[config.mk]
export PLATFORM = asap7
export DESIGN_NAME = i2s_clk_seq_flat
export DESIGN_NICKNAME = d
export VERILOG_FILES = /design/src/rtl/i2s_clk_seq_if.sv /design/src/rtl/i2s_clk_seq.sv /design/src/flat_wrapper.sv
export SDC_FILE = /design/constraint.sdc
export NUM_CORES = 1
export LEC_CHECK = 0
export CAP_MARGIN = 10
export CORE_ASPECT_RATIO = 0.6
export CORE_MARGIN = 1.5
export CORE_UTILIZATION = 42
export CORNER = TC
export CTS_CLUSTER_SIZE = 10
export DETAILED_ROUTE_END_ITERATION = 7
export DONT_BUFFER_PORTS = 1
export GPL_TIMING_DRIVEN = 0
export PLACE_DENSITY = 0.63
export SLEW_MARGIN = 20
export SYNTH_ARGS = -nofsm -noshare
export SYNTH_HDL_FRONTEND = slang
export SYNTH_SLANG_ARGS = --single-unit
export TNS_END_PERCENT = 5
[constraint.sdc]
# times in ps, capacitances in fF
create_clock -name mclk -period 250 [get_ports mclk]
set_input_delay 0 -clock mclk [delete_from_list [all_inputs] [get_ports mclk]]
set_output_delay 0 -clock mclk [all_outputs]
set_load 2 [all_outputs]
[src/rtl/i2s_clk_seq_if.sv]
// ---------------------------------------------------------------------------
// i2s_clk_seq_pkg / i2s_clk_seq_if
// Purpose : operating-configuration type for the I2S clock sequencer and the
//           interface bundling its control/status signals.
// op_t    : mclk_en - 1 = divide mclk into bits, 0 = one bit per mclk
//           stereo  - 1 = two words per frame, 0 = mono (one word per frame)
//           f32bits - 1 = 32-bit words, 0 = 16-bit words (f16bits)
// Signals : run, cfg_req, cfg_op (requester -> sequencer)
//           cfg_ack, op_act, div_gate_n, sclk_en, ws, frame_start, busy
//           (sequencer -> consumers)
//           cfg_abort (requester -> sequencer) only with I2S_SEQ_ABORT_EN
// Modports: master = requester side, slave = sequencer side.
// ---------------------------------------------------------------------------
package i2s_clk_seq_pkg;
  typedef struct packed {
    logic mclk_en;
    logic stereo;
    logic f32bits;
  } op_t;
endpackage

interface i2s_clk_seq_if;
  import i2s_clk_seq_pkg::*;

  logic run;
  logic cfg_req;
  op_t  cfg_op;
  logic cfg_ack;
  op_t  op_act;
  logic div_gate_n;
  logic sclk_en;
  logic ws;
  logic frame_start;
  logic busy;
`ifdef I2S_SEQ_ABORT_EN
  logic cfg_abort;

  modport master (output run, cfg_req, cfg_op, cfg_abort,
                  input  cfg_ack, op_act, div_gate_n, sclk_en, ws,
                         frame_start, busy);
  modport slave  (input  run, cfg_req, cfg_op, cfg_abort,
                  output cfg_ack, op_act, div_gate_n, sclk_en, ws,
                         frame_start, busy);
`else
  modport master (output run, cfg_req, cfg_op,
                  input  cfg_ack, op_act, div_gate_n, sclk_en, ws,
                         frame_start, busy);
  modport slave  (input  run, cfg_req, cfg_op,
                  output cfg_ack, op_act, div_gate_n, sclk_en, ws,
                         frame_start, busy);
`endif
endinterface

[src/rtl/i2s_clk_seq.sv]
// ---------------------------------------------------------------------------
// i2s_clk_seq
// Purpose : sequencer for the I2S clock divider. Owns the active operating
//           configuration, swaps it only at frame boundaries behind a gated
//           dead period, and derives per-bit sclk enables, word select and
//           frame-start strobes on mclk.
// Ports   : mclk - master clock (posedge)
//           rst_ - asynchronous active-low reset
//           bus  - i2s_clk_seq_if.slave (run/cfg_req/cfg_op in;
//                  cfg_ack/op_act/div_gate_n/sclk_en/ws/frame_start/busy out)
// Params  : DEAD_CYC - gated mclk cycles between configurations (>= 2)
//           CNT_W    - width of the mclk-per-bit and bit-in-word counters
// Option  : I2S_SEQ_ABORT_EN - adds cfg_abort; cfg_req+cfg_abort in RUN or
//           DRAIN truncates the current frame and gates immediately.
// ---------------------------------------------------------------------------
module i2s_clk_seq
  import i2s_clk_seq_pkg::*;
#(
  parameter int DEAD_CYC = 8,
  parameter int CNT_W    = 5
) (
  input logic         mclk,
  input logic         rst_,
  i2s_clk_seq_if.slave bus
);

  localparam logic [2:0] IDLE  = 3'd0;
  localparam logic [2:0] RUN   = 3'd1;
  localparam logic [2:0] DRAIN = 3'd2;
  localparam logic [2:0] GATE  = 3'd3;
  localparam logic [2:0] LOAD  = 3'd4;

  localparam int GCNT_W = (DEAD_CYC > 2) ? $clog2(DEAD_CYC) : 1;

  logic [2:0]        state;
  op_t               op_act;
  op_t               pend_op;
  logic              pend_vld;
  logic              stop_flg;
  logic [CNT_W-1:0]  mcnt;
  logic [CNT_W-1:0]  bcnt;
  logic              ch;
  logic [GCNT_W-1:0] gcnt;

  logic [CNT_W-1:0]  r_last;
  logic [CNT_W-1:0]  w_last;
  logic              counting;
  logic              sclk_en_i;
  logic              frame_end;
  logic              abort_req;

  // Last mclk index of a bit (R-1) and last bit index of a word (W-1).
  always_comb begin
    r_last = CNT_W'(7);
    if (!op_act.mclk_en)
      r_last = '0;
    else if (!op_act.stereo && !op_act.f32bits)
      r_last = CNT_W'(15);
    else if (op_act.stereo && op_act.f32bits)
      r_last = CNT_W'(3);
    w_last = op_act.f32bits ? CNT_W'(31) : CNT_W'(15);
  end

  assign counting  = (state == RUN) || (state == DRAIN);
  assign sclk_en_i = counting && (mcnt == r_last);
  assign frame_end = sclk_en_i && (bcnt == w_last) && (ch || !op_act.stereo);

`ifdef I2S_SEQ_ABORT_EN
  assign abort_req = counting && bus.cfg_req && bus.cfg_abort;
`else
  assign abort_req = 1'b0;
`endif

  // Bit/word counters. They only move while bits are being produced; an
  // abort clears them on the way into GATE so ws is already back at 0.
  always_ff @(posedge mclk or negedge rst_) begin
    if (!rst_) begin
      mcnt <= '0;
      bcnt <= '0;
      ch   <= 1'b0;
    end else if (!counting || abort_req) begin
      mcnt <= '0;
      bcnt <= '0;
      ch   <= 1'b0;
    end else if (mcnt == r_last) begin
      mcnt <= '0;
      if (bcnt == w_last) begin
        bcnt <= '0;
        ch   <= op_act.stereo ? ~ch : 1'b0;
      end else begin
        bcnt <= bcnt + 1'b1;
      end
    end else begin
      mcnt <= mcnt + 1'b1;
    end
  end

  // Control FSM. The stop flag follows the inverted run level while a change
  // is in flight, so a late run rise cancels the stop and a late run fall
  // still lands in IDLE. A stop with a pending config loads it first.
  always_ff @(posedge mclk or negedge rst_) begin
    if (!rst_) begin
      state    <= IDLE;
      op_act   <= '{default: 1'b0};
      pend_op  <= '{default: 1'b0};
      pend_vld <= 1'b0;
      stop_flg <= 1'b0;
      gcnt     <= '0;
    end else begin
      case (state)
        IDLE: begin
          gcnt <= '0;
          if (bus.cfg_req) begin
            pend_op  <= bus.cfg_op;
            pend_vld <= 1'b1;
            stop_flg <= ~bus.run;
            state    <= GATE;
          end else if (bus.run) begin
            stop_flg <= 1'b0;
            state    <= LOAD;
          end
        end
        RUN: begin
          stop_flg <= ~bus.run;
          if (bus.cfg_req) begin
            pend_op  <= bus.cfg_op;
            pend_vld <= 1'b1;
          end
          if (abort_req)
            state <= GATE;
          else if (bus.cfg_req || !bus.run)
            state <= DRAIN;
        end
        DRAIN: begin
          stop_flg <= ~bus.run;
          if (bus.cfg_req) begin
            pend_op  <= bus.cfg_op;
            pend_vld <= 1'b1;
          end
          if (abort_req || frame_end)
            state <= GATE;
        end
        GATE: begin
          stop_flg <= ~bus.run;
          if (bus.cfg_req) begin
            pend_op  <= bus.cfg_op;
            pend_vld <= 1'b1;
          end
          if (gcnt == GCNT_W'(DEAD_CYC - 1)) begin
            gcnt <= '0;
            if (!bus.run && !pend_vld && !bus.cfg_req)
              state <= IDLE;
            else
              state <= LOAD;
          end else begin
            gcnt <= gcnt + 1'b1;
          end
        end
        LOAD: begin
          if (pend_vld)
            op_act <= pend_op;
          pend_vld <= 1'b0;
          state    <= stop_flg ? IDLE : RUN;
        end
        default: state <= IDLE;
      endcase
    end
  end

  assign bus.op_act      = op_act;
  assign bus.div_gate_n  = counting;
  assign bus.sclk_en     = sclk_en_i;
  assign bus.ws          = ch;
  assign bus.frame_start = sclk_en_i && (bcnt == '0) && !ch;
  assign bus.busy        = (state == DRAIN) || (state == GATE) || (state == LOAD);
  assign bus.cfg_ack     = (state == LOAD) && pend_vld;

endmodule

[src/flat_wrapper.sv]
// flat-port wrapper written by rule: the top's interface ports become plain ports
module i2s_clk_seq_flat import i2s_clk_seq_pkg::*;
#(
  parameter int DEAD_CYC = 8,
  parameter int CNT_W    = 5
)
  (mclk, rst_, bus_run, bus_cfg_req, bus_cfg_op, bus_cfg_ack, bus_op_act, bus_div_gate_n, bus_sclk_en, bus_ws, bus_frame_start, bus_busy);
  i2s_clk_seq_if bus_i ();
  input logic mclk;
  input logic rst_;
  input wire logic [$bits(bus_i.run)-1:0] bus_run;
  input wire logic [$bits(bus_i.cfg_req)-1:0] bus_cfg_req;
  input wire logic [$bits(bus_i.cfg_op)-1:0] bus_cfg_op;
  output wire logic [$bits(bus_i.cfg_ack)-1:0] bus_cfg_ack;
  output wire logic [$bits(bus_i.op_act)-1:0] bus_op_act;
  output wire logic [$bits(bus_i.div_gate_n)-1:0] bus_div_gate_n;
  output wire logic [$bits(bus_i.sclk_en)-1:0] bus_sclk_en;
  output wire logic [$bits(bus_i.ws)-1:0] bus_ws;
  output wire logic [$bits(bus_i.frame_start)-1:0] bus_frame_start;
  output wire logic [$bits(bus_i.busy)-1:0] bus_busy;
  assign bus_i.run = bus_run;
  assign bus_i.cfg_req = bus_cfg_req;
  assign bus_i.cfg_op = bus_cfg_op;
  assign bus_cfg_ack = bus_i.cfg_ack;
  assign bus_op_act = bus_i.op_act;
  assign bus_div_gate_n = bus_i.div_gate_n;
  assign bus_sclk_en = bus_i.sclk_en;
  assign bus_ws = bus_i.ws;
  assign bus_frame_start = bus_i.frame_start;
  assign bus_busy = bus_i.busy;
  i2s_clk_seq #(.DEAD_CYC(DEAD_CYC), .CNT_W(CNT_W)) u_core (.mclk(mclk), .rst_(rst_), .bus(bus_i));
endmodule
Word level (Yosys, flattened, before mapping). Index checks and enable logic that the tools add are counted.

Register bits after elaboration: 25. Latch bits: 0. Bits in writable memories: 0. ROM bits: 0. Bits of input ports: 7. Output and inout port bits: 9. Word-level logic and storage cells: 94. Memories kept: 0.

$add $sub $neg: 3. $mul: 0. Div/mod/pow operators: 0. $lt $le $gt $ge: 0. Equal/unequal tests: 14. Shift operators: 0. Mux-type cells: 28. Bitwise operators: 2. Reduce and logical (&&, ||, !) cells: 34.

Operators with widths (count): 5-bit 2-to-1 mux (8); 3-bit 2-to-1 mux (8); 3-bit case mux with 5 select lines (1); 5-bit by 1-bit adder with 5-bit output (second input constant) (2); 5-bit == test (2); 1-bit logical AND (10); 2-bit AND reduction (5); 1-bit 2-to-1 mux (8); 3-bit by 2-bit == test with 1-bit output (second input constant) (2); 3-bit == test (second input constant) (2); 1-bit logical NOT (6); 2-bit by 1-bit inequality test with 1-bit output (second input constant) (3); 2-bit inequality test (second input constant) (3); 3-bit case mux with 2 select lines (1); 2-bit nonzero test (3); 5-bit logical NOT (1); 1-bit logical OR (5); 1-bit case mux with 2 select lines (2); 4-bit AND reduction (1); 4-bit OR reduction (1); 3-bit by 1-bit adder with 3-bit output (second input constant) (1); 3-bit by 1-bit == test with 1-bit output (second input constant) (1); 3-bit logical NOT (1); 3-bit inequality test (second input constant) (1); 2 further kinds (3).

Depth between registers and ports, before layout. Gate-level depths: netlist (run 1).

Word-level depth: 10. Gate-level depth with buffers: 7. Gate-level depth less buffers: 5.

Worst setup path after synthesis (run 1). Ideal clock, no wire load.

Path type: reg-to-reg. From: register u_core.mcnt[1]. To: register u_core.bcnt[4]. Setup time: 25.3 ps. Arrival: 260.2 ps. Required time: 224.7 ps. Path slack: -35.5 ps. Stages on the path, launching flop included: 7. Path buffers: 1. Period minus slack after synthesis: 285.5 ps. Cells stage by stage: DFFASRHQNx1 AND3x1 OAI21x1 OR5x2 BUFx6f OR4x1 AOI21x1.

Cells in the longest elaborated chain, start to end: 2.

Ends and longest elaborated chain: from (decl) (line i2s_clk_seq.sv:40) `logic [CNT_W-1:0] mcnt;`; from (signal assigned) (line i2s_clk_seq.sv:94) `mcnt <= mcnt + 1'b1;`; 5-bit == test (line i2s_clk_seq.sv:85) `end else if (mcnt == r_last) begin`; 2-bit inequality test (no source line); to (signal assigned) (line i2s_clk_seq.sv:91) `bcnt <= bcnt + 1'b1;`; to (decl) (line i2s_clk_seq.sv:41) `logic [CNT_W-1:0] bcnt;`.

Every way passes these cells. A chain may end at the register's enable or synchronous reset.

Worst setup path after layout (run 1).
From: register u_core.bus.op_act[0] (netlist name). To: output bus_frame_start.

Cells in the longest elaborated chain, start to end: 8. Elaborated cells between the ends (all ways): 10. Those cells by class: eq/ne: 1; mux: 3; reduce/logical: 6.

Ends and longest elaborated chain: 1-bit logical AND or 1-bit logical NOT (tied branches) (line i2s_clk_seq.sv:59, i2s_clk_seq.sv:57); 3-bit 2-to-1 mux or 1-bit logical AND (tied branches) (line i2s_clk_seq.sv:59, i2s_clk_seq.sv:57); 5-bit 2-to-1 mux (*) (line i2s_clk_seq.sv:57) `else if (!op_act.stereo && !op_act.f32bits)`; 5-bit 2-to-1 mux (*) (line i2s_clk_seq.sv:55) `if (!op_act.mclk_en)`; 5-bit == test (*) (line i2s_clk_seq.sv:65) `assign sclk_en_i = counting && (mcnt == r_last);`; 1-bit logical AND (*) (line i2s_clk_seq.sv:65); named net bus_sclk_en (line flat_wrapper.sv:17) `output wire logic [$bits(bus_i.sclk_en)-1:0] bus_sclk_en;`; 1-bit logical AND (*) (2 in a row) (line i2s_clk_seq.sv:174) `assign bus.frame_start = sclk_en_i && (bcnt == '0) && !ch;`; to (decl) (line flat_wrapper.sv:19) `output wire logic [$bits(bus_i.frame_start)-1:0] bus_frame_start;`.

Mark *: on every way through the listed nets, which the timed path passes. The rest lies on a longest branch.

==> flow_summary_export.csv, run 1 <==
group,metric,value,unit
route,vias_per_cell,6.47,
timing,slew_viol_final,0,
route,num_vias,1586,
die,rows,20,
grt,grt_usage,0.0494,
timing,setup_ws,-61.3,ps
placed_design,gp_congestion,0.496,
timing,slew-limit-headroom,0.666,
timing,grt_setup_unrepaired,"true",
timing,hold_violations,0,
setup_path,slowest_stage,"DFFASRHQNx1",
clock_tree,cts_made_buffers,3,
cells_and_area,fillers,282,
route,ant_nets,0,
grt,grt_pass1_vias,1438,
route,totalWireLength,405,um
clock_tree,cts_root_buffer,"BUFx2",
cells_and_area,seqCellArea,9.48,sq um
pwr,irDropWorstVdd,6.51,mV
cells_and_area,n_antenna_cell,0,
setup_path,crit_arrival,311,ps
die,fp.dieArea,105,sq um
clock_tree,path_clk_slew,45,ps
grt,grt.overflow.total,0,
timing,worst_pin_slew,107,ps
route,route.detailed.drc,0,
timing,hold_ws,2.17,ps
placed_design,numPortBuffers,0,
grt,grt_pass1_wl,687,um
cells_and_area,stdcell_count,245,
die,dieHeight,8.55,um
die,core,49.9,sq um
setup_path,cp-end-kind,"output pin",
cells_and_area,multiInputGateArea,10.6,sq um
die,die_x,12.3,um
timing,timing.final.crit_share,1.25,
clock_tree,cts_sinks,25,
route,dr.pass1.iters,2,
logic_synthesis,ys_seq_elements,25,
die,io_pins,16,
logic_synthesis,synthCells,151,
setup_path,cp_top_family,"simple AND/OR/NAND/NOR gates",
setup_path,startpoint_type,"flip-flop",
placed_design,placedCellCount,215,
grt,grt_max_degree,26,
logic_synthesis,synth_warnings,1,
route,drt_iter0_drc,47,
timing,finalSetupViolCount,13,
clock_tree,clock_latency,52,ps
cells_and_area,finalCoreUtilization,0.532,
setup_path,critPathMaxStageDelay,80,ps
setup_path,critical_path_class,"flip-flop to output pin",
die,initial_core_util,0.433,
cells_and_area,syn_to_final_growth,22.8,%
setup_path,worstPathCellList,"INVx2, OA31x2, OR5x2, NOR2x2, AND4x1",
hold_path,min_path_type,"primary input to flip-flop",
flow_run,drv_cap,0,
run_status,outcome,"finished, violations left",
pwr,p_per_area,22200,nW/um^2
logic_synthesis,netlist_area,21.6,sq um
clock_tree,clockBufferDepth,2,
clock_tree,cts_tree,"done",
clock_tree,htree_levels,1,
setup_path,required,250,ps
logic_synthesis,synth_area_per_cell,0.143,sq um
run_status,violations,"setup timing",
logic_synthesis,synth_cell_types,32,
placed_design,dp_hpwl,298,um
logic_synthesis,seq_area_frac_synth,0.439,
setup_path,crit_buf_inv,1,
cells_and_area,fin_nets,213,
route,post_drt_wl_per_cell,1.65,um
timing,fmax,3210,MHz
timing,fin_crit,311,ps
setup_path,path_max_fanout,4,
timing,fin_skew,5.41,ps
pwr,p_leak,18.5,nW
cells_and_area,drive_above_1_share,0.346,
==> worst paths after layout <==
path	end	cells past startpoint	slack [ps]	start
max in group asynchronous	u_core.bcnt[2]	4	213	rst_
hold reg to reg	u_core.gcnt[2]	1	65	u_core.gcnt[2]
setup reg to reg	u_core.bcnt[4]	7	-57	u_core.mcnt[1]
hold / removal	u_core.stop_flg	5	2	bus_run
setup / recovery	bus_frame_start	5	-61	u_core.bus.op_act[0]
min in group asynchronous	u_core.bus.op_act[2]	4	8	rst_
==> timing repair <==
item	CTS	global route
endpoints found under the setup margin	14	15
resized for setup	5	2
pin swaps	9	4
setup buffers	3	0
hold buffers	23	0
hold endpoints to repair	33	0
==> flip-flops by register name, summed over array words and instances (netlist names) <==
register           flops
u_core.bcnt            5
u_core.bus.op_act      3
u_core.bus.ws          1
u_core.gcnt            3
u_core.mcnt            5
u_core.pend_op         3
u_core.pend_vld        1
u_core.state           3
u_core.stop_flg        1
==> per-layer routing <==
metal,GRT usage,up-vias,part of all wire,routed length [um]
M7,0,-,0,0
M6,0,0,0,0
M5,0.0136,0,0.032,13
M4,0.0197,15,0.072,29
M3,0.0863,80,0.45,181
M2,0.123,888,0.44,180
M1,-,603,-,-
==> cells by family after synthesis <==
kind of cell | after synthesis | share of synthesized area
AOI/OAI and AO/OA | 43 | 0.231
xor gates and xnor gates | 5 | 0.0371
buffers and inverters | 27 | 0.0736
DFF | 25 | 0.439
other | 1 | 0.00203
and+or+nand+nor | 50 | 0.217
==> through the flow <==
stage | setup WS (ps) | cell area (sq um) | power [mW] | setup TNS [ps]
final | -61.3 | 26.5 | 0.590 | -408
after floorplan | -31.3 | 22.6 | 0.450 | -117
after global placement | -46.0 | 23.8 | 0.479 | -230
after global routing | -71.6 | 26.5 | 0.612 | -503
after CTS | -63.6 | 26.5 | 0.591 | -408
after detailed placement | -48.7 | 23.8 | 0.483 | -247
==> cells in the mapped netlist, drive strengths merged <==
library cell	number	area (sq um)
OA211	1	0.117
AOI221	1	0.204
AO21	11	0.962
AOI22	1	0.146
OR4	5	0.525
OR5	1	0.131
AO32	1	0.117
TIEHI	1	0.0437
INV	20	0.919
AND2	6	0.583
AO33	1	0.146
OA31	2	0.437
OR2	2	0.175
OA21	9	0.919
AND3	11	0.962
AND4	4	0.408
AOI21	4	0.467
NOR3	1	0.160
NAND2	11	0.962
XOR2	5	0.802
OR3	6	0.525
DFFASRHQN	25	9.48
OAI21	9	1.05
NOR2	3	0.262
AO22	1	0.131
OAI22	2	0.292
BUF	7	0.671
==> final cells by class <==
cell class              instances  share of cell area
plain buffers                   7              0.0302
clock buffers                   4              0.0159
inverters                      20              0.0363
multi-input cells              98               0.400
flip-flops and latches         25               0.357
well taps                      40              0.0440
tie cells                      25              0.0412
repair buffers                 26              0.0753
==> tightest hold or removal path: stages <==
cell	delay [ps]
BUFx2	13
BUFx2	19
BUFx2	19
AOI22x1	8
BUFx2	18
==> placed cells by master, fill, tap and decap left out <==
cell type and instances:
OAI22x1 2, OA211x2 1, AOI21x1 4, AND3x1 11, OAI21x1 9, AO32x1 1
AND2x2 4, INVx3 1, NOR2x2 1, NAND2x1 11, NOR3x1 1, AOI22x1 1
DFFASRHQNx1 25, AO22x1 1, INVx1 15, BUFx2 29, OR4x1 4, XOR2x2 5
OA31x2 2, OR4x2 1, BUFx3 4, OA21x2 9, BUFx6f 2, OR2x2 2
INVx2 4, TIEHIx1 25, AO21x1 11, AOI221x1 1, OR3x1 6, AO33x2 1
AND2x4 2, NOR2x1 2, OR5x2 1, BUFx10 1, BUFx12f 1, AND4x1 4
==> power breakdown <==
part,internal (mW),switching (mW)
Clock,0.0292,0.0366
Combinational,0.167,0.179
Sequential,0.140,0.0380
Total,0.337,0.254
(Power assumes the default switching activity.)
==> run 2, diff against run 1 <==
--- a/config.mk
+++ b/config.mk
@@ -5,6 +5,7 @@
 export SDC_FILE = /design/constraint.sdc
 export NUM_CORES = 1
 export LEC_CHECK = 0
+export ABC_AREA = 1
 export CAP_MARGIN = 10
 export CORE_ASPECT_RATIO = 0.6
 export CORE_MARGIN = 1.5
==> constraint.sdc (replaced) <==
# times in ps, capacitances in fF
create_clock -name mclk -period 250 [get_ports mclk]
set_input_delay 0 -clock mclk [delete_from_list [all_inputs] [get_ports mclk]]
set_output_delay 0 -clock mclk [all_outputs]
set_load 0.5 [all_outputs]
==> run 2 against run 1 <==
Net effect:
- the flow still finishes with violations (setup timing)
- clock skew down 0.48 ps
- first-iteration DRC count shrank 11%
- die area up 4.5%
- register-to-register slack gained 20 ps
- worst hold slack better by 2.4 ps
- combinational power up 20%
- synthesized cell count grew 8.6%
- highest routed layer unchanged
==> flow_summary_export.csv, run 2 <==
group,metric,value,unit
clock_tree,cts_made_buffers,3,
logic_synthesis,async_flop_share,1.00,
grt,grt_pass1_vias,1493,
logic_synthesis,seq_area_frac_synth,0.412,
timing,setup_ws,-36.7,ps
timing,fmax,3490,MHz
timing,finalSetupViolCount,15,
pwr,power,0.679,mW
route,post_drt_wl_per_cell,1.61,um
logic_synthesis,synth_cell_types,30,
clock_tree,htree_levels,1,
logic_synthesis,netlist_area,23.0,sq um
timing,slew_viol_final,0,
die,fp.dieArea,110,sq um
route,totalWireLength,424,um
grt,grt_pass1_wl,700,um
setup_path,required,286,ps
clock_tree,path_clk_slew,43,ps
die,core,51.3,sq um
die,rows,20,
timing,fin_skew,4.93,ps
route,wl_m4,44,um
logic_synthesis,synthTopCellsByCount,"DFFASRHQNx1, NOR2x1, INVx1, NAND2x1, AO21x1",
timing,timing.final.crit_share,1.15,
route,drt_iter0_drc,42,
die,die_x,12.5,um
flow_run,drv_cap,0,
setup_path,cp-end-kind,"flip-flop",
cells_and_area,fin_nets,232,
logic_synthesis,synth_largest_area_cell,"DFFASRHQNx1",
setup_path,crit_arrival,323,ps
route,highest_layer,"M5",
logic_synthesis,synth_area_per_cell,0.140,sq um
timing,hold_violations,0,
route,dr.pass1.iters,3,
pwr,p_per_area,24000,nW/um^2
route,ant_nets,0,
timing,slew-limit-headroom,0.665,
setup_path,path_max_fanout,9,
clock_tree,cts_root_buffer,"BUFx2",
pwr,p_leak,19.4,nW
route,wl_m3,196,um
logic_synthesis,synth_warnings,1,
route,route.detailed.drc,0,
cells_and_area,n_antenna_cell,0,
pwr,irDropWorstVdd,6.60,mV
placed_design,gp_congestion,0.510,
route,num_vias,1589,
run_status,violations,"setup timing",
clock_tree,clockBufferDepth,2,
setup_path,critical_path_class,"flip-flop to flip-flop",
die,io_pins,16,
timing,grt_setup_unrepaired,"true",
die,initial_core_util,0.448,
cells_and_area,mostFrequentLayoutCell,"BUFx2",
logic_synthesis,ys_seq_elements,25,
cells_and_area,finalCoreUtilization,0.550,
grt,grt.overflow.total,0,
timing,worst_pin_slew,107,ps
logic_synthesis,synthCells,164,
logic_synthesis,yosysTopAreaCellShare,0.412,
route,vias_per_cell,6.02,
setup_path,startpoint_type,"flip-flop",
die,dieHeight,8.73,um
placed_design,numPortBuffers,0,
placed_design,dp_hpwl,313,um
timing,hold_ws,4.53,ps
grt,grt_max_degree,26,
cells_and_area,syn_to_final_growth,22.8,%
logic_synthesis,synth_ff_type,"DFFASRHQNx1",
cells_and_area,reg_top3,"u_core.bcnt (5), u_core.mcnt (5)",
clock_tree,cts_tree,"done",
clock_tree,cts_sinks,25,
timing,fin_crit,287,ps
cells_and_area,drive_above_1_share,0.304,
run_status,outcome,"finished, violations left",
logic_synthesis,synthTopCellsByArea,"DFFASRHQNx1, NOR2x1, NAND2x1, AO21x1, INVx1",
clock_tree,clock_latency,51,ps
route,m2_length,170,um
cells_and_area,final_cell_mix,"BUFx2, DFFASRHQNx1, TIEHIx1, NOR2x1, INVx1",
grt,grt_usage,0.0488,
hold_path,min_path_type,"primary input to asynchronous set/reset pin",
[run 2: cell types whose count changed in the layout (fill, tap and decap cells not counted), moves of 4 or more]
cell	delta
NOR2x1	+22
AND3x1	-7
INVx1	+6
OA21x2	-5
OR4x1	-4
[run 2: final timing paths]
| kind | start | end | slack (ps) | cells after the start |
|---|---|---|---|---|
| max | u_core.bus.op_act[2] | u_core.mcnt[2] | -37 | 9 |
| min | rst_ | u_core.bus.op_act[2] | 5 | 4 |
| max reg2reg | u_core.bus.op_act[2] | u_core.mcnt[2] | -37 | 9 |
| min reg2reg | u_core.bcnt[1] | u_core.bcnt[1] | 63 | 1 |
| max in group asynchronous | rst_ | u_core.mcnt[3] | 217 | 4 |
| min in group mclk | bus_cfg_req | u_core.pend_vld | 8 | 4 |
[run 2: kinds of logic after synthesis]
| logic type | synth area share |
|---|---|
| buffers and inverters | 0.0799 |
| DFF | 0.412 |
| AOI/OAI and AO/OA | 0.176 |
| xor gates and xnor gates | 0.0349 |
| other | 0.00190 |
| and+or+nand+nor | 0.294 |
[run 2: metal layers]
layer	track usage	up-vias
M7	0	-
M6	0	0
M5	0.0152	0
M4	0.0212	11
M3	0.0918	80
M2	0.111	878
M1	-	620
[run 2: report_power, final]
part | switching [mW] | internal (mW) | leakage [nW]
Combinational | 0.232 | 0.184 | 14.9
Sequential | 0.0501 | 0.147 | 3.95
Clock | 0.0363 | 0.0292 | 0.512
Total | 0.318 | 0.361 | 19.4
[run 2: stage by stage]
| step | setup TNS [ps] | std cells | setup slack [ps] | instance area, sq um |
|---|---|---|---|---|
| 2_1_floorplan | -7.04 | 188 | -3.53 | 24.0 |
| 3_3_place_gp | -76.1 | 228 | -16.8 | 25.2 |
| 3_5_place_dp | -117 | 228 | -21.3 | 25.2 |
| 4_1_cts | -195 | 262 | -40.2 | 28.0 |
| 5_1_grt | -436 | 264 | -48.0 | 28.2 |
| 6_report | -322 | 264 | -36.7 | 28.2 |
[run 2: timing repair]
action	in CTS	in global routing
setup buffers	5	2
hold endpoints to repair	33	0
gates cloned	0	0
resized for setup	2	1
endpoints found under the setup margin	16	19
pin swaps	9	6
hold buffers	25	0
[run 2: worst max-delay path: stages, from the launching register on]
cell	delay (ps)
DFFASRHQNx1	69
BUFx12	33
BUFx3	20
NOR3x1	14
NOR2x1	24
NAND3x2	26
BUFx6f	22
NAND2x2	21
INVx3	15
AND3x4	26
[run 2: cell type report]
type,instances,area [sq um]
sequential,25,9.48
inverter,30,1.60
multi-input combinational,107,11.7
tap,40,1.17
timing repair buffer,32,2.55
clock buffer,4,0.423
tie,25,1.09
fill,258,23.1
buffer,1,0.233
==> run 3, diff against run 2 <==
--- a/config.mk
+++ b/config.mk
@@ -15,7 +15,7 @@
 export DETAILED_ROUTE_END_ITERATION = 7
 export DONT_BUFFER_PORTS = 1
 export GPL_TIMING_DRIVEN = 0
-export PLACE_DENSITY = 0.63
+export PLACE_DENSITY = 0.61
 export SLEW_MARGIN = 20
 export SYNTH_ARGS = -nofsm -noshare
 export SYNTH_HDL_FRONTEND = slang
==> constraint.sdc (replaced) <==
# times in ps, capacitances in fF
create_clock -name mclk -period 350 [get_ports mclk]
set_input_delay 0 -clock mclk [delete_from_list [all_inputs] [get_ports mclk]]
set_output_delay 0 -clock mclk [all_outputs]
set_load 0.5 [all_outputs]
==> run 3 against run 2 <==
Net effect:
- the flow now finishes without violations
- first-iteration DRC count decreased by 31%
- utilization fell by 1.4 points
- clock-buffer cell count is the same
- final area shrank 2.5%
- highest routed layer unchanged
==> flow_summary_export.csv, run 3 (synthesis results as in run 2) <==
group,metric,value,unit
run_status,outcome,"finished clean",
die,io_pins,16,
pwr,p_per_area,16600,nW/um^2
setup_path,rrSetupSlack,67,ps
timing,fin_crit,292,ps
setup_path,startpoint_type,"flip-flop",
route,ant_nets,0,
pwr,netSwitchingFraction,0.485,
grt,grt.overflow.total,0,
placed_design,gp_congestion,0.509,
timing,grt_setup_unrepaired,"false",
timing,tns,0,ps
setup_path,critPathMaxStageDelay,76,ps
cells_and_area,stdcell_area,27.5,sq um
route,m2_length,171,um
pwr,p_int,0.235,mW
pwr,power,0.457,mW
clock_tree,cts_made_buffers,3,
die,dieHeight,8.73,um
clock_tree,cts_sinks,25,
route,drt_iter0_drc,29,
route,dr.pass1.iters,2,
route,totalWireLength,414,um
route,route.detailed.drc,0,
clock_tree,cts_tree,"done",
pwr,p_leak,18.3,nW
timing,hold_violations,0,
clock_tree,cts_resized,0,
setup_path,crit_buf_inv,2,
route,vias_per_cell,6.10,
grt,grt_pass1_wl,682,um
route,wl_m3,204,um
setup_path,r2r_start,"u_core.bus.op_act[2]",
pwr,p_clk_frac,0.101,
cells_and_area,mostFrequentLayoutCell,"BUFx2",
cells_and_area,seqCellArea,9.48,sq um
placed_design,dpl-instance-area,25.2,sq um
timing,slew-limit-headroom,0.666,
setup_path,slowest_stage,"DFFASRHQNx1",
clock_tree,clock_latency,51,ps
die,initial_core_util,0.448,
cells_and_area,reg_top3,"u_core.bcnt (5), u_core.mcnt (5)",
setup_path,cp-end-kind,"output pin",
cells_and_area,fillers,259,
die,fp.dieArea,110,sq um
route,wl_m4,32,um
timing,worst_pin_slew,107,ps
placed_design,dp_slack,77.6,ps
placed_design,dp_hpwl,315,um
setup_path,worstPathCellList,"BUFx12f, INVx11, OAI21x1, XOR2x2, NAND3x2, NOR2x2, AND3x1",
timing,setup_ws,58.5,ps
pwr,share_comb_of_total_power,0.589,
die,core,51.3,sq um
timing,slew_viol_final,0,
timing,timing.final.crit_share,0.833,
placed_design,numPortBuffers,0,
timing,finalSetupViolCount,0,
die,die_x,12.5,um
timing,fmax,3430,MHz
setup_path,cp_top_family,"flip-flops",
setup_path,critical_path_class,"flip-flop to output pin",
hold_path,min_path_type,"primary input to asynchronous set/reset pin",
route,post_drt_wl_per_cell,1.60,um
clock_tree,htree_levels,1,
pwr,p_sw,0.221,mW
setup_path,required,350,ps
grt,grt_pass1_vias,1483,
cells_and_area,final_cell_mix,"BUFx2, NOR2x1, DFFASRHQNx1, TIEHIx1, INVx1",
clock_tree,cts_root_buffer,"BUFx2",
cells_and_area,fin_nets,226,
die,rows,20,
setup_path,rr_worst_depth,8,
grt,grt_usage,0.0465,
cells_and_area,syn_to_final_growth,19.7,%
cells_and_area,n_antenna_cell,0,
setup_path,crit_arrival,292,ps
setup_path,r2r_end,"u_core.mcnt[3]",
flow_run,drv_cap,0,
pwr,irDropWorstVdd,4.85,mV
pwr,seq_power_share,0.310,
grt,grt_max_degree,26,
clock_tree,path_clk_slew,43,ps
timing,fin_skew,5.40,ps
clock_tree,clockBufferDepth,2,
cells_and_area,drive_above_1_share,0.271,
setup_path,path_max_fanout,5,
cells_and_area,multiInputGateArea,11.6,sq um
route,num_vias,1573,
cells_and_area,finalCoreUtilization,0.536,
## run 3: changes by cell type in the layout (fill, tap and decap cells not counted), moves of 2 or more
cell / change
BUFx3: -5
INVx2: -2
BUFx6f: -2
INVx1: +2
## run 3: cell type report
class,count,share of cell area
Tap cell,40,0.0424
Tie cell,25,0.0397
Multi-Input combinational cell,107,0.422
Clock buffer,4,0.0154
Inverter,30,0.0572
Sequential cell,25,0.344
Timing Repair Buffer,26,0.0689
Buffer,1,0.00954
## run 3: repair_timing
| action | CTS | global route |
|---|---|---|
| setup buffers | 0 | 0 |
| hold buffers | 26 | 0 |
| hold endpoints to repair | 33 | 0 |
## run 3: worst min-delay path: stages
cell   delay [ps]
BUFx2          13
BUFx2          16
BUFx2          16
BUFx2          53
## run 3: worst max-delay path by stage
| stage | startpoint | end | slack, ps | cells past startpoint |
|---|---|---|---|---|
| floorplan | u_core.bus.op_act[2] | u_core.mcnt[2] | 94 | 8 |
| global placement | u_core.bus.op_act[1] | u_core.mcnt[3] | 81 | 7 |
| detailed placement | u_core.bus.op_act[1] | u_core.mcnt[2] | 78 | 7 |
| CTS | u_core.bus.op_act[2] | bus_frame_start | 57 | 7 |
| global route | u_core.bus.op_act[2] | bus_frame_start | 49 | 7 |
| finish | u_core.bus.op_act[2] | bus_frame_start | 58 | 7 |
## run 3: routing by layer
| metal | vias to the layer above | global-route usage | part of all wire |
|---|---|---|---|
| M7 | - | 0 | 0 |
| M6 | 0 | 0 | 0 |
| M5 | 0 | 0.00834 | 0.014 |
| M4 | 10 | 0.0194 | 0.077 |
| M3 | 70 | 0.0907 | 0.49 |
| M2 | 885 | 0.108 | 0.41 |
| M1 | 608 | - | - |
## run 3: stage by stage
stage | cells | hold WS [ps]
finish | 258 | 4.79
global route | 258 | 7.57
CTS | 258 | 6.44
detailed placement | 228 | -20.7
global placement | 228 | -20.6
floorplan | 188 | -21.2
## run 3: power groups by stage
stage / logic (mW) / clock network, mW / registers (mW)
after floorplan: 0.230 / 0 / 0.140
after global placement: 0.251 / 0 / 0.143
after detailed placement: 0.254 / 0 / 0.144
after CTS: 0.269 / 0.0471 / 0.141
after global routing: 0.282 / 0.0486 / 0.143
final: 0.269 / 0.0462 / 0.142
